==> config.mk <==
export PLATFORM = asap7
export DESIGN_NAME = booth_dot_accumulator
export DESIGN_NICKNAME = d
export VERILOG_FILES = /design/src/rtl/booth_dot_accumulator.sv
export SDC_FILE = /design/constraint.sdc
export NUM_CORES = 1
export LEC_CHECK = 0
export ABC_AREA = 1
export BUFFER_PORTS_ARGS = -buffer_cell BUFx2_ASAP7_75t_R
export CAP_MARGIN = 20
export CORE_MARGIN = 1
export CORE_UTILIZATION = 40
export CORNER = TC
export CTS_CLUSTER_SIZE = 25
export DETAILED_ROUTE_END_ITERATION = 12
export GPL_ROUTABILITY_DRIVEN = 0
export HOLD_SLACK_MARGIN = 6.0
export PLACE_DENSITY = 0.64
export SETUP_SLACK_MARGIN = 5.0
export SLEW_MARGIN = 10
export SYNTH_ARGS = -nofsm -noshare
export SYNTH_HDL_FRONTEND = slang
export SYNTH_SLANG_ARGS = --single-unit
export TNS_END_PERCENT = 100
==> constraint.sdc <==
# times in ps, capacitances in fF
create_clock -name clk -period 680 [get_ports clk]
set_clock_uncertainty 15 [all_clocks]
set_input_delay 68 -clock clk [delete_from_list [all_inputs] [get_ports clk]]
set_output_delay 68 -clock clk [all_outputs]
set_load 1 [all_outputs]
==> src/rtl/booth_dot_accumulator.sv <==
// Streaming dot-product accumulator behind the Booth multiplier: sums signed
// products until in_last, then holds the result on a valid/ready handshake.
module booth_dot_accumulator #(
  parameter int PROD_W = 64,
  parameter int ACC_W  = 72,
  parameter int CNT_W  = 8
) (
  input  logic              clk,
  input  logic              reset,
  input  logic              in_valid,
  output logic              in_ready,
  input  logic [PROD_W-1:0] product,
  input  logic              in_last,
  output logic              out_valid,
  input  logic              out_ready,
  output logic [ACC_W-1:0]  acc_out,
  output logic [CNT_W-1:0]  terms,
  output logic              overflow
);

  typedef enum logic {ACCUM, HOLD} state_t;

  state_t             state_reg, state_next;
  logic [ACC_W-1:0]   acc_reg;
  logic [CNT_W-1:0]   cnt_reg;
  logic               ovf_reg;

  logic               accept;
  logic [ACC_W:0]     sum;
  logic [ACC_W-1:0]   acc_next;
  logic [CNT_W-1:0]   cnt_next;
  logic               ovf_next;

  // Handshake flags decode the state register only.
  assign in_ready  = (state_reg == ACCUM);
  assign out_valid = (state_reg == HOLD);
  assign accept    = in_valid && in_ready;

  // One guard bit above the accumulator exposes signed overflow.
  assign sum      = {acc_reg[ACC_W-1], acc_reg}
                  + {{(ACC_W + 1 - PROD_W){product[PROD_W-1]}}, product};
  assign acc_next = sum[ACC_W-1:0];
  assign ovf_next = ovf_reg | (sum[ACC_W] != sum[ACC_W-1]);
  assign cnt_next = (&cnt_reg) ? cnt_reg : cnt_reg + CNT_W'(1);

  always_ff @(posedge clk or posedge reset) begin
    if (reset) begin
      state_reg <= ACCUM;
    end else begin
      state_reg <= state_next;
    end
  end

  always_comb begin
    state_next = state_reg;
    case (state_reg)
      ACCUM:   if (accept && in_last) state_next = HOLD;
      HOLD:    if (out_ready) state_next = ACCUM;
      default: state_next = ACCUM;
    endcase
  end

  always_ff @(posedge clk or posedge reset) begin
    if (reset) begin
      acc_reg  <= '0;
      cnt_reg  <= '0;
      ovf_reg  <= 1'b0;
      acc_out  <= '0;
      terms    <= '0;
      overflow <= 1'b0;
    end else if (accept) begin
      if (in_last) begin
        // Publish post-update values and start the next vector from zero.
        acc_out  <= acc_next;
        terms    <= cnt_next;
        overflow <= ovf_next;
        acc_reg  <= '0;
        cnt_reg  <= '0;
        ovf_reg  <= 1'b0;
      end else begin
        acc_reg  <= acc_next;
        cnt_reg  <= cnt_next;
        ovf_reg  <= ovf_next;
      end
    end
  end

endmodule

==> results.md, run 1 <==
- Kind of critical path: reg2reg
- Final Hold Viols: 0
- DIE HEIGHT: between 20 and 25 µm
- Crit start category: register
- Wirelength per Cell: ~2.2 µm
- Biggest area consumer among synthesized cells: DFFASRHQNx1
- Root Driver: BUFx8
- Setup_tns: 0 ps
- Multi-input combinational cell area: approximately 130 µm²
- # nets final: 2073
- Starting density of the core: between 40 and 50%
- Vias per inst: roughly 6.7
- P_leak: ~160 nW
- Clock insertion delay at the later pin of the skew report: 94 ps
- Rows: 83
- Final ANT Viol Nets: 0
- Top cells by count, synth: INVx1, NOR2x1, AOI21x1
- Seq cells post-synth: between 150 and 200
- CTS tree: done
- Vias in the first global route: around 14k
- Final Critical Period: about 480 ps
- Top cells by area, synth: DFFASRHQNx1, NOR2x1, AOI21x1
- RSZ-0062 raised after global routing: false
- Post-synth top flop: DFFASRHQNx1
- First-pass GRT wire length: 7390 µm
- Switch Pwr: roughly 1.1 mW
- Worst Setup SP: out_valid
- Data required, critical path: 740 ps
- Worst Tran Pin Value: approximately 300 ps
- Clock power share: approximately 14%
- Die ar.: just over 600 µm²
- Outcome: finished, final reports clean
- Placed Area: around 230 µm²
- Power Internal: around 1.2 mW
- Power density cells: approximately 9900 nW/µm²
- Syn Inst Count: 1695
- Buffers on Ports: 151
- Die W: around 25 µm
- Share of cells above drive strength 1: 23.3%
- Syn-to-layout area delta: 14.4%
- Mapped cell area: 206 µm²
- Slew Limit Fails: 0
- Top-area cell type share of the netlist area: between 20% and 30%
- Top-count cell post-synth: INVx1
- Max Freq: between 2000 and 2500 MHz
- VDD IR max: ~2300 µV
- Hold Crit Class: in2async
- Max_slew headroom: 6.11%
- Fillers: 2679
- Clock-pin slew on the worst setup and hold paths: around 15 ps
- Clock Sinks: between 150 and 200
- Seq/Total Area, Yosys: between 20% and 30%
- Diodes inserted: 0
- FFs w/ async S/R, synth: between 90% and 100%
- Element type at the critical path end: register
- Critical Path Fanout Max: 39
- CORE AREA: 508 µm²
- # DRC: 0
- Final period util: about 70%
- Iteration-0 DRC Markers: slightly below 200
- Via Count: 14.6k
- Register share of total power: a little under a quarter
- Combinational Power Share: a little over three fifths
- CTS resizes: 0
- Final WL: roughly 4800 µm
- Synth cell types: 36
- Dpl hpwl: 3920 µm
- Data arrival, critical path: between 500 and 600 ps
- Synth warnings: 1
- # IOs: approximately 150
- CTS Buffer Depth: 2
- 1st-pass router iterations: 4
- Finish-stage setup viols: 0
- Cts bufs inserted: 17
- Remaining global-route overflow: 0
- Register area: a little over 60 µm²
- Post-route cell area: between 200 and 250 µm²
- Beginning of the worst register-to-register path: out_valid
- Tot GR Track Use: between 9 and 10%
- H-tree levels: 4
- Max Cap Violations: 0
- Syn_area_per_cell: 0.122 µm²
- Switch share: approximately 47%
- Largest net degree at the start of global routing: 85
timing repair:
action                                  4_1_cts  5_1_grt
setup buffers                                 0        0
endpoints found under the setup margin        0        0
endpoints found under the hold margin         5        0
hold buffers                                  5        0
cell families after synthesis:
kind of cell	after synthesis	share of synthesized area, %
AO/OA/AOI/OAI	480	26.5
flip-flops	163	30.0
buffers and inverters	368	8.55
other	1	0.0212
AND/OR/NAND/NOR	524	22.6
adder cells (fa/ha/maj)	5	0.353
XOR/XNOR	154	12.1
final timing paths:
kind                       slack, ps  cells past startpoint           to
setup / recovery                 202                      6  acc_reg[29]
hold / removal                    10                      3     terms[2]
setup reg to reg                 202                      6  acc_reg[29]
hold reg to reg                   45                      1  acc_out[47]
max in group asynchronous        457                      4  acc_out[61]
min in group clk                  20                      4  acc_out[55]
placed cells by master (no fill, tap or decap), types with 3 or more instances in the layout:
cell / instances
BUFx2: 156
XOR2x1: 8
AO22x1: 13
INVx1: 317
INVx2: 10
AND2x2: 72
XNOR2x1: 4
BUFx3: 6
INVx6: 3
XNOR2x2: 77
AOI21x1: 170
AND3x1: 11
OA21x2: 22
BUFx16f: 16
MAJx2: 4
DFFASRHQNx1: 163
OAI22x1: 37
NAND2x2: 4
AO21x1: 85
XOR2x2: 65
INVx4: 3
OR3x1: 8
NAND2x1: 146
NOR2x2: 4
INVx3: 3
OAI21x1: 146
OR2x2: 5
NOR2x1: 269
TIEHIx1: 163
per-stage QoR:
| step | total power, mW | hold WS, ps | utilization (%) | instances | worst slack [ps] |
|---|---|---|---|---|---|
| after global placement | 2.01 | 46.6 | 44.7 | 2144 | 210 |
| final | 2.34 | 9.87 | 46.4 | 2182 | 202 |
| after CTS | 2.36 | 14.2 | 46.4 | 2181 | 201 |
| after floorplan | 1.78 | 39.8 | - | 1857 | 154 |
| after detailed placement | 2.02 | 46.5 | 44.7 | 2144 | 201 |
| after global routing | 2.44 | 15.6 | 46.4 | 2182 | 181 |
metal layers:
layer  share of wire (%)  wire [µm]  GRT usage (%)
M2                    39       1840           21.4
M3                    52       2460           20.4
M4                   6.4        304           2.49
M5                   3.4        161           2.55
M6                     0          0              0
M7                     0          0              0
area by class of cell:
cell class / instances / area share, %
tie: 163 / 3.02
inverter: 330 / 6.22
clock buffer: 18 / 2.33
timing repair buffer: 165 / 5.35
clock inverter: 14 / 1.12
multi-input combinational: 1163 / 53.7
sequential: 163 / 26.2
tap: 166 / 2.05
worst max-delay path: stages, from the launching register on:
cell         delay [ps]
DFFASRHQNx1          74
AND2x2               36
INVx1                49
NOR2x1               82
INVx3               114
BUFx3                68
OAI22x1              20
power by group through the flow:
stage / registers [mW] / clock network (mW) / logic [mW]
2_1_floorplan: 0.534 / 0 / 1.24
3_3_place_gp: 0.550 / 0 / 1.46
3_5_place_dp: 0.550 / 0 / 1.47
4_1_cts: 0.546 / 0.340 / 1.47
5_1_grt: 0.554 / 0.350 / 1.54
6_report: 0.545 / 0.335 / 1.46
Power figures use the tool's default switching activity.
==> run 2: changes to the inputs <==
- ABC_AREA: 1 -> 0
- PLACE_DENSITY: 0.64 -> 0.67
- clock period: 680 -> 440 ps (I/O delays scaled with it)
==> run 2 against run 1 <==
Compared with the run above: the run now ends with setup timing unresolved; sequential power up 57%; routed wire length increased by 6.1%; first-iteration DRC count is 64% higher; setup slack lost 240 ps; cell area increased by 3.0%; critical path depth grew 7; maximum frequency is 0.15% lower; register-to-register slack worse by 240 ps; core utilization up 2.9 points; critical path type unchanged; critical endpoint is now acc_out[67]; largest cell class unchanged.
==> results.md, run 2 <==
- Final Hold Viols: 0 (unchanged)
- P_leak: 192 nW (was 164 nW)
- Cts bufs inserted: 17 (unchanged)
- Mapped cell area: 199 µm² (was 206 µm²)
- Clock insertion delay at the later pin of the skew report: 97 ps (was 94 ps)
- Rows: 82 (was 83)
- Adder-Cell Fraction of Synth Area: 2.67% (was 0.353%)
- Share of cells above drive strength 1: 46.5% (was 23.3%)
- Worst-path cell chain: XNOR2x2 -> BUFx3 -> AND2x4 -> AND2x4 -> AO221x1 -> BUFx3 -> AOI21x1 -> OA31x2 -> OA31x2 -> OA21x2 -> XNOR2x2 -> XNOR2x2 -> AO21x1 (was AND2x2 -> INVx1 -> NOR2x1 -> INVx3 -> BUFx3 -> OAI22x1)
- Finish-stage setup viols: 64 (was 0)
- Top cells by count, synth: INVx1, DFFASRHQNx1, AO21x1 (was INVx1, NOR2x1, AOI21x1)
- Vias in the first global route: 14.6k (was 13.5k)
- VDD IR max: 4800 µV (was 2350 µV)
- Largest net degree at the start of global routing: 80 (was 85)
- Critical Path Fanout Max: 3 (was 39)
- Top cell by count, worst path: XNOR2x2
- Via Count: 15.9k (was 14.6k)
- Vias per inst: 7.33 (was 6.68)
- Remaining global-route overflow: 0 (unchanged)
- Clock power share: 13.0% (was 14.3%)
- Post-route cell area: 243 µm² (was 236 µm²)
- Clock Sinks: 163 (unchanged)
- Power density cells: 15900 nW/µm² (was 9920 nW/µm²)
- Kind of critical path: reg2reg (unchanged)
- H-tree levels: 4 (unchanged)
- Hold path depth: 4
- Pre-CTS setup slack: -24.7 ps (was 201 ps)
- Slew Limit Fails: 0 (unchanged)
- Seq/Total Area, Yosys: 31.0% (was 30.0%)
- Wirelength per Cell: 2.33 µm (was 2.18 µm)
- CORE AREA: 493 µm² (was 508 µm²)
- Setup_tns: -966 ps (was 0 ps)
- Final Critical Period: 479 ps (was 478 ps)
- Combinational Power Share: 64.8% (was 62.5%)
- Final ANT Viol Nets: 0 (unchanged)
- Switch share: 39.5% (was 47.3%)
- Dpl hpwl: 3890 µm (was 3920 µm)
- Outcome: finished with violations (was finished, final reports clean)
- Xor/xnor share of the synthesized area: 12.3% (was 12.1%)
- CTS tree: done (unchanged)
- 1st-pass router iterations: 4 (unchanged)
- Final worst slack: -39.1 ps (was 202 ps)
- Diodes inserted: 0 (unchanged)
- Element type at the critical path end: register (unchanged)
- Seq cells post-synth: 163 (unchanged)
- Die ar.: 591 µm² (was 611 µm²)
- Fillers: 2593 (was 2679)
- Syn-to-layout area delta: 22.1% (was 14.4%)
- Failing checks: setup timing
- Most frequent cells in the layout: INVx1, BUFx2, DFFASRHQNx1, TIEHIx1, AO21x1 (was INVx1, NOR2x1, AOI21x1, DFFASRHQNx1, TIEHIx1)
- Top-count cell post-synth: INVx1 (unchanged)
- Crit start category: register (unchanged)
- Die W: 24.3 µm (was 24.7 µm)
- Worst Path Buf+Inv: 2 (was 3)
- CP max stage delay: 69 ps (was 114 ps)
- Top delay family on crit path: compound AO/OA/AOI/OAI gates (was buffers and inverters)
- Total power: 3.87 mW (was 2.34 mW)
- Data arrival, critical path: 521 ps (was 538 ps)
- Power Internal: 2.34 mW (was 1.23 mW)
- Root Driver: BUFx8 (unchanged)
- Syn Inst Count: 1528 (was 1695)
- Post-synth top flop: DFFASRHQNx1 (unchanged)
- CP max stage cell: DFFASRHQNx1 (was INVx3)
- Simple-gate share of the synthesized area: 21.4% (was 22.6%)
- Data required, critical path: 482 ps (was 740 ps)
- Max Freq: 2090 MHz (about the same)
- Worst Tran Pin Value: 310 ps (was 300 ps)
- Final period util: 109% (was 70.4%)
- # IOs: 152 (unchanged)
- Most common cell after layout, fill and taps aside: INVx1 (unchanged)
- Switch Pwr: 1.53 mW (was 1.11 mW)
- Clock-pin slew on the worst setup and hold paths: 15 ps (about the same)
- Synth warnings: 1 (unchanged)
- DIE HEIGHT: 24.3 µm (was 24.7 µm)
- Max Cap Violations: 0 (unchanged)
- # DRC: 0 (unchanged)
- Largest family of logic cells by synthesized area: compound AO/OA/AOI/OAI gates (unchanged)
- Biggest area consumer among synthesized cells: DFFASRHQNx1 (unchanged)
- First-pass GRT wire length: 7750 µm (was 7390 µm)
- Top-area cell type share of the netlist area: 31.0% (was 30.0%)
- Starting density of the core: 40.4% (was 40.6%)
- Final WL: 5060 µm (was 4770 µm)
- Top cells by area, synth: DFFASRHQNx1, XNOR2x2, AO21x1 (was DFFASRHQNx1, NOR2x1, AOI21x1)
- Synth cell types: 46 (was 36)
- Syn_area_per_cell: 0.130 µm² (was 0.122 µm²)
- Hold Crit Class: in2reg (was in2async)
- Crit path depth: 13 (was 6)
- Register share of total power: 22.1% (was 23.3%)
- Iteration-0 DRC Markers: 326 (was 199)
- RSZ-0062 raised after global routing: true (was false)
- FFs w/ async S/R, synth: 100% (unchanged)
- Compound-cell area share of the yosys netlist: 26.3% (was 26.5%)
- Tot GR Track Use: 10.5% (was 9.64%)
- Max_slew headroom: 3.09% (was 6.11%)
- Buffers on Ports: 151 (unchanged)
- Reg2Reg Depth: 13 (was 6)
- # nets final: 2067 (was 2073)
- Placed Area: 230 µm² (was 227 µm²)
- CTS Buffer Depth: 2 (unchanged)
[run 2: changes by cell type after synthesis, moves of 35 or more]
cell     before  now
AND2x2       72  148
AND3x1       11   82
AO21x1       85  152
AOI21x1     170   31
INVx1       320  195
MAJx2         4   39
NAND2x1     146   63
NOR2x1      269   60
OA211x2       1   48
OA21x2       22   82
OAI21x1     146   27
OR2x2         5   40
XNOR2x2      77  116
[run 2: tightest hold or removal path, cell delays in order]
cell and delay [ps]:
BUFx2 19, XNOR2x2 29, XOR2x2 26, OAI22x1 9
[run 2: area by class of cell]
cell class / instances / area, µm² / share of cell area [%]
clock inverters: 10 / 0.889 / 0.366
clock buffers: 22 / 6.04 / 2.48
flip-flops and latches: 163 / 61.8 / 25.4
tie cells: 163 / 7.13 / 2.93
multi-input cells: 1115 / 126 / 51.7
repair buffers: 338 / 28.0 / 11.5
inverters: 199 / 8.82 / 3.63
well taps: 164 / 4.78 / 1.97
[run 2: per-layer routing]
metal  up-vias  GRT usage (%)  wire length, µm  part of all wire (%)
M7           -              0                0                     0
M2        8958           22.8             1860                    37
M4         156           3.21              438                   8.7
M1        5980              -                -                     -
M3         839           22.2             2590                    51
M6           0              0                0                     0
M5           0           2.85              171                   3.4
[run 2: stage by stage]
step	utilization (%)	instances	hold slack, ps
after floorplan	-	1690	25.8
after global placement	46.6	2075	42.2
after detailed placement	46.6	2075	42.4
after CTS	48.8	2145	6.40
after global routing	49.3	2174	6.60
final	49.3	2174	5.04
[run 2: timing repair]
action / CTS / global route
pin swaps: 66 / 57
hold buffers: 20 / 15
setup endpoints to repair: 73 / 81
resized for setup: 16 / 9
setup buffers: 18 / 19
endpoints found under the hold margin: 53 / 15
[run 2: power groups by stage]
stage	clock [mW]	combinational, mW	sequential, mW
global route	0.525	2.62	0.872
detailed placement	0	2.40	0.866
CTS	0.509	2.46	0.858
global placement	0	2.38	0.864
floorplan	0	1.86	0.843
finish	0.504	2.51	0.857
[run 2: final timing paths]
path,start,end,slack (ps)
max reg2reg,acc_reg[5],acc_out[67],-39
max in group asynchronous,reset,acc_out[54],296
min reg2reg,terms[7],terms[7],42
min in group asynchronous,reset,acc_reg[25],13
min,product[28],acc_reg[28],5
max,acc_reg[5],acc_out[67],-39
[run 2: kinds of logic (layout without fill, tap and decap cells)]
kind of cell    Yosys count  count (layout)
flops                   163             163
other cells               1             163
xor+xnor                152             152
simple gates            470             470
compound gates          453             453
buf+inv                 249             569
fa+ha+maj                40              40
==> run 3: changes to the inputs <==
- RECOVER_POWER: not set -> 100
==> run 3 against run 2 <==
Compared with the run above: the run ends with slew limit, setup timing unresolved; cell area fell by 0.16%; non-clock buffer count is the same; power about the same; routed wire length is essentially flat; critical endpoint unchanged; hold slack improved by 0.63 ps; largest power group unchanged.
==> results.md, run 3 (synthesized netlist as in run 2, its figures left out) <==
- Fillers: 2600 (was 2593)
- Most common cell after layout, fill and taps aside: BUFx2 (was INVx1)
- Multi-input combinational cell area: 126 µm² (unchanged)
- CORE AREA: 493 µm² (unchanged)
- Element type at the critical path end: register (unchanged)
- Post-route cell area: 243 µm² (about the same)
- Share of cells above drive strength 1: 46.5% (about the same)
- Hold path depth: 4 (unchanged)
- Tot GR Track Use: 10.5% (unchanged)
- CTS tree: done (unchanged)
- Max Freq: 2090 MHz (about the same)
- Iteration-0 DRC Markers: 333 (was 326)
- Final worst slack: -37.7 ps (was -39.1 ps)
- 1st-pass router iterations: 4 (unchanged)
- Diodes inserted: 0 (unchanged)
- Power density cells: 15900 nW/µm² (about the same)
- Vias per inst: 7.31 (was 7.33)
- Power Internal: 2.34 mW (about the same)
- DIE HEIGHT: 24.3 µm (unchanged)
- Largest net degree at the start of global routing: 80 (unchanged)
- Clock Sinks: 163 (unchanged)
- Final ANT Viol Nets: 0 (unchanged)
- Slew Limit Fails: 130 (was 0)
- P_leak: 191 nW (was 192 nW)
- # nets final: 2067 (unchanged)
- Most frequent cells in the layout: BUFx2, INVx1, DFFASRHQNx1, TIEHIx1, AO21x1 (was INVx1, BUFx2, DFFASRHQNx1, TIEHIx1, AO21x1)
- Cts bufs inserted: 17 (unchanged)
- Register area: 61.8 µm² (unchanged)
- Placed Area: 230 µm² (unchanged)
- Dpl hpwl: 3890 µm (unchanged)
- H-tree levels: 4 (unchanged)
- Switch Pwr: 1.53 mW (about the same)
- # DRC: 0 (unchanged)
- # IOs: 152 (unchanged)
- Failing checks: slew limit, setup timing (was setup timing)
- Switch share: 39.5% (about the same)
- Die W: 24.3 µm (unchanged)
- Data arrival, critical path: 520 ps (was 521 ps)
- Starting density of the core: 40.4% (unchanged)
- Worst Tran Pin Value: 401 ps (was 310 ps)
- Data required, critical path: 483 ps (was 482 ps)
- Register share of total power: 22.2% (was 22.1%)
- Final Critical Period: 478 ps (was 479 ps)
- Hold Crit Class: in2reg (unchanged)
- Outcome: finished with violations (unchanged)
- RSZ-0062 raised after global routing: true (unchanged)
- Clock-pin slew on the worst setup and hold paths: 15 ps (about the same)
- Via Count: 15.9k (about the same)
- Max Cap Violations: 0 (unchanged)
- Kind of critical path: reg2reg (unchanged)
- Setup_tns: -903 ps (was -966 ps)
- Final WL: 5060 µm (about the same)
- Root Driver: BUFx8 (unchanged)
- Crit start category: register (unchanged)
- Clock power share: 13.0% (about the same)
- Wirelength per Cell: 2.33 µm (about the same)
- Buffers on Ports: 151 (unchanged)
- Final Hold Viols: 0 (unchanged)
- Die ar.: 591 µm² (unchanged)
- Hold WS: 5.67 ps (was 5.04 ps)
- Final period util: 109% (about the same)
- Max_slew headroom: -25.3% (was 3.09%)
- Rows: 82 (unchanged)
- Combinational Power Share: 64.8% (about the same)
- CTS Buffer Depth: 2 (unchanged)
- VDD IR max: 4800 µV (about the same)
- Finish-stage setup viols: 60 (was 64)
- Total power: 3.87 mW (about the same)
- Critical Path Fanout Max: 3 (unchanged)
- First-pass GRT wire length: 7750 µm (unchanged)
- Remaining global-route overflow: 0 (unchanged)
- Reg2Reg Depth: 13 (unchanged)
- Clock insertion delay at the later pin of the skew report: 97 ps (about the same)
- Syn-to-layout area delta: 21.9% (was 22.1%)
- Vias in the first global route: 14.6k (unchanged)
-- run 3: cell count changes in the layout (fill, tap and decap cells not counted) --
cell    previous run  this run
BUFx2            188       199
BUFx3            134       126
BUFx6f            17        14
INVx1            194       195
INVx5              3         2
-- run 3: worst paths after layout --
kind	endpoint	start	slack, ps
setup reg to reg	acc_out[67]	acc_reg[5]	-38
hold reg to reg	terms[7]	terms[7]	42
min in group asynchronous	acc_out[31]	reset	43
hold / removal	acc_reg[28]	product[28]	6
setup / recovery	acc_out[67]	acc_reg[5]	-38
max in group asynchronous	acc_out[55]	reset	209
-- run 3: critical path, stage by stage (launching register included) --
cell and delay, ps:
DFFASRHQNx1 69, XNOR2x2 45, BUFx3 20, AND2x4 18, AND2x4 17, AO221x1 32
BUFx3 23, AOI21x1 15, OA31x2 32, OA31x2 34, OA21x2 26, XNOR2x2 40
XNOR2x2 31, AO21x1 19
-- run 3: power groups by stage --
stage | registers (mW) | clock network [mW] | logic [mW]
floorplan | 0.843 | 0 | 1.86
global placement | 0.864 | 0 | 2.38
detailed placement | 0.866 | 0 | 2.40
CTS | 0.858 | 0.509 | 2.46
global route | 0.873 | 0.525 | 2.61
finish | 0.858 | 0.504 | 2.51
-- run 3: per-layer routing --
metal / vias up / GRT usage [%] / wire length (µm)
M2: 8921 / 22.8 / 1870
M7: - / 0 / 0
M6: 0 / 0 / 0
M5: 0 / 2.85 / 175
M3: 842 / 22.2 / 2590
M4: 151 / 3.21 / 427
M1: 5980 / - / -
-- run 3: metrics by stage --
stage | utilization, % | std cells | setup WS (ps)
2_1_floorplan | - | 1690 | -27.6
3_3_place_gp | 46.6 | 2075 | -20.1
3_5_place_dp | 46.6 | 2075 | -24.7
4_1_cts | 48.8 | 2145 | -30.3
5_1_grt | 49.3 | 2174 | -43.2
6_report | 49.3 | 2174 | -37.7
-- run 3: what timing repair did --
| action | 4_1_cts | 5_1_grt |
|---|---|---|
| resized for setup | 16 | 9 |
| cloned | 0 | 0 |
| hold buffers | 20 | 15 |
| setup buffers | 18 | 19 |
| endpoints found under the setup margin | 73 | 81 |
| endpoints found under the hold margin | 53 | 15 |
| pin swaps | 66 | 57 |
-- run 3: area by class of cell --
| type | instances | area share, % |
|---|---|---|
| clock buffer | 22 | 2.49 |
| clock inverter | 10 | 0.366 |
| inverter | 199 | 3.61 |
| multi-input combinational | 1115 | 51.8 |
| sequential | 163 | 25.5 |
| tap | 164 | 1.97 |
| tie | 163 | 2.94 |
| timing repair buffer | 338 | 11.4 |
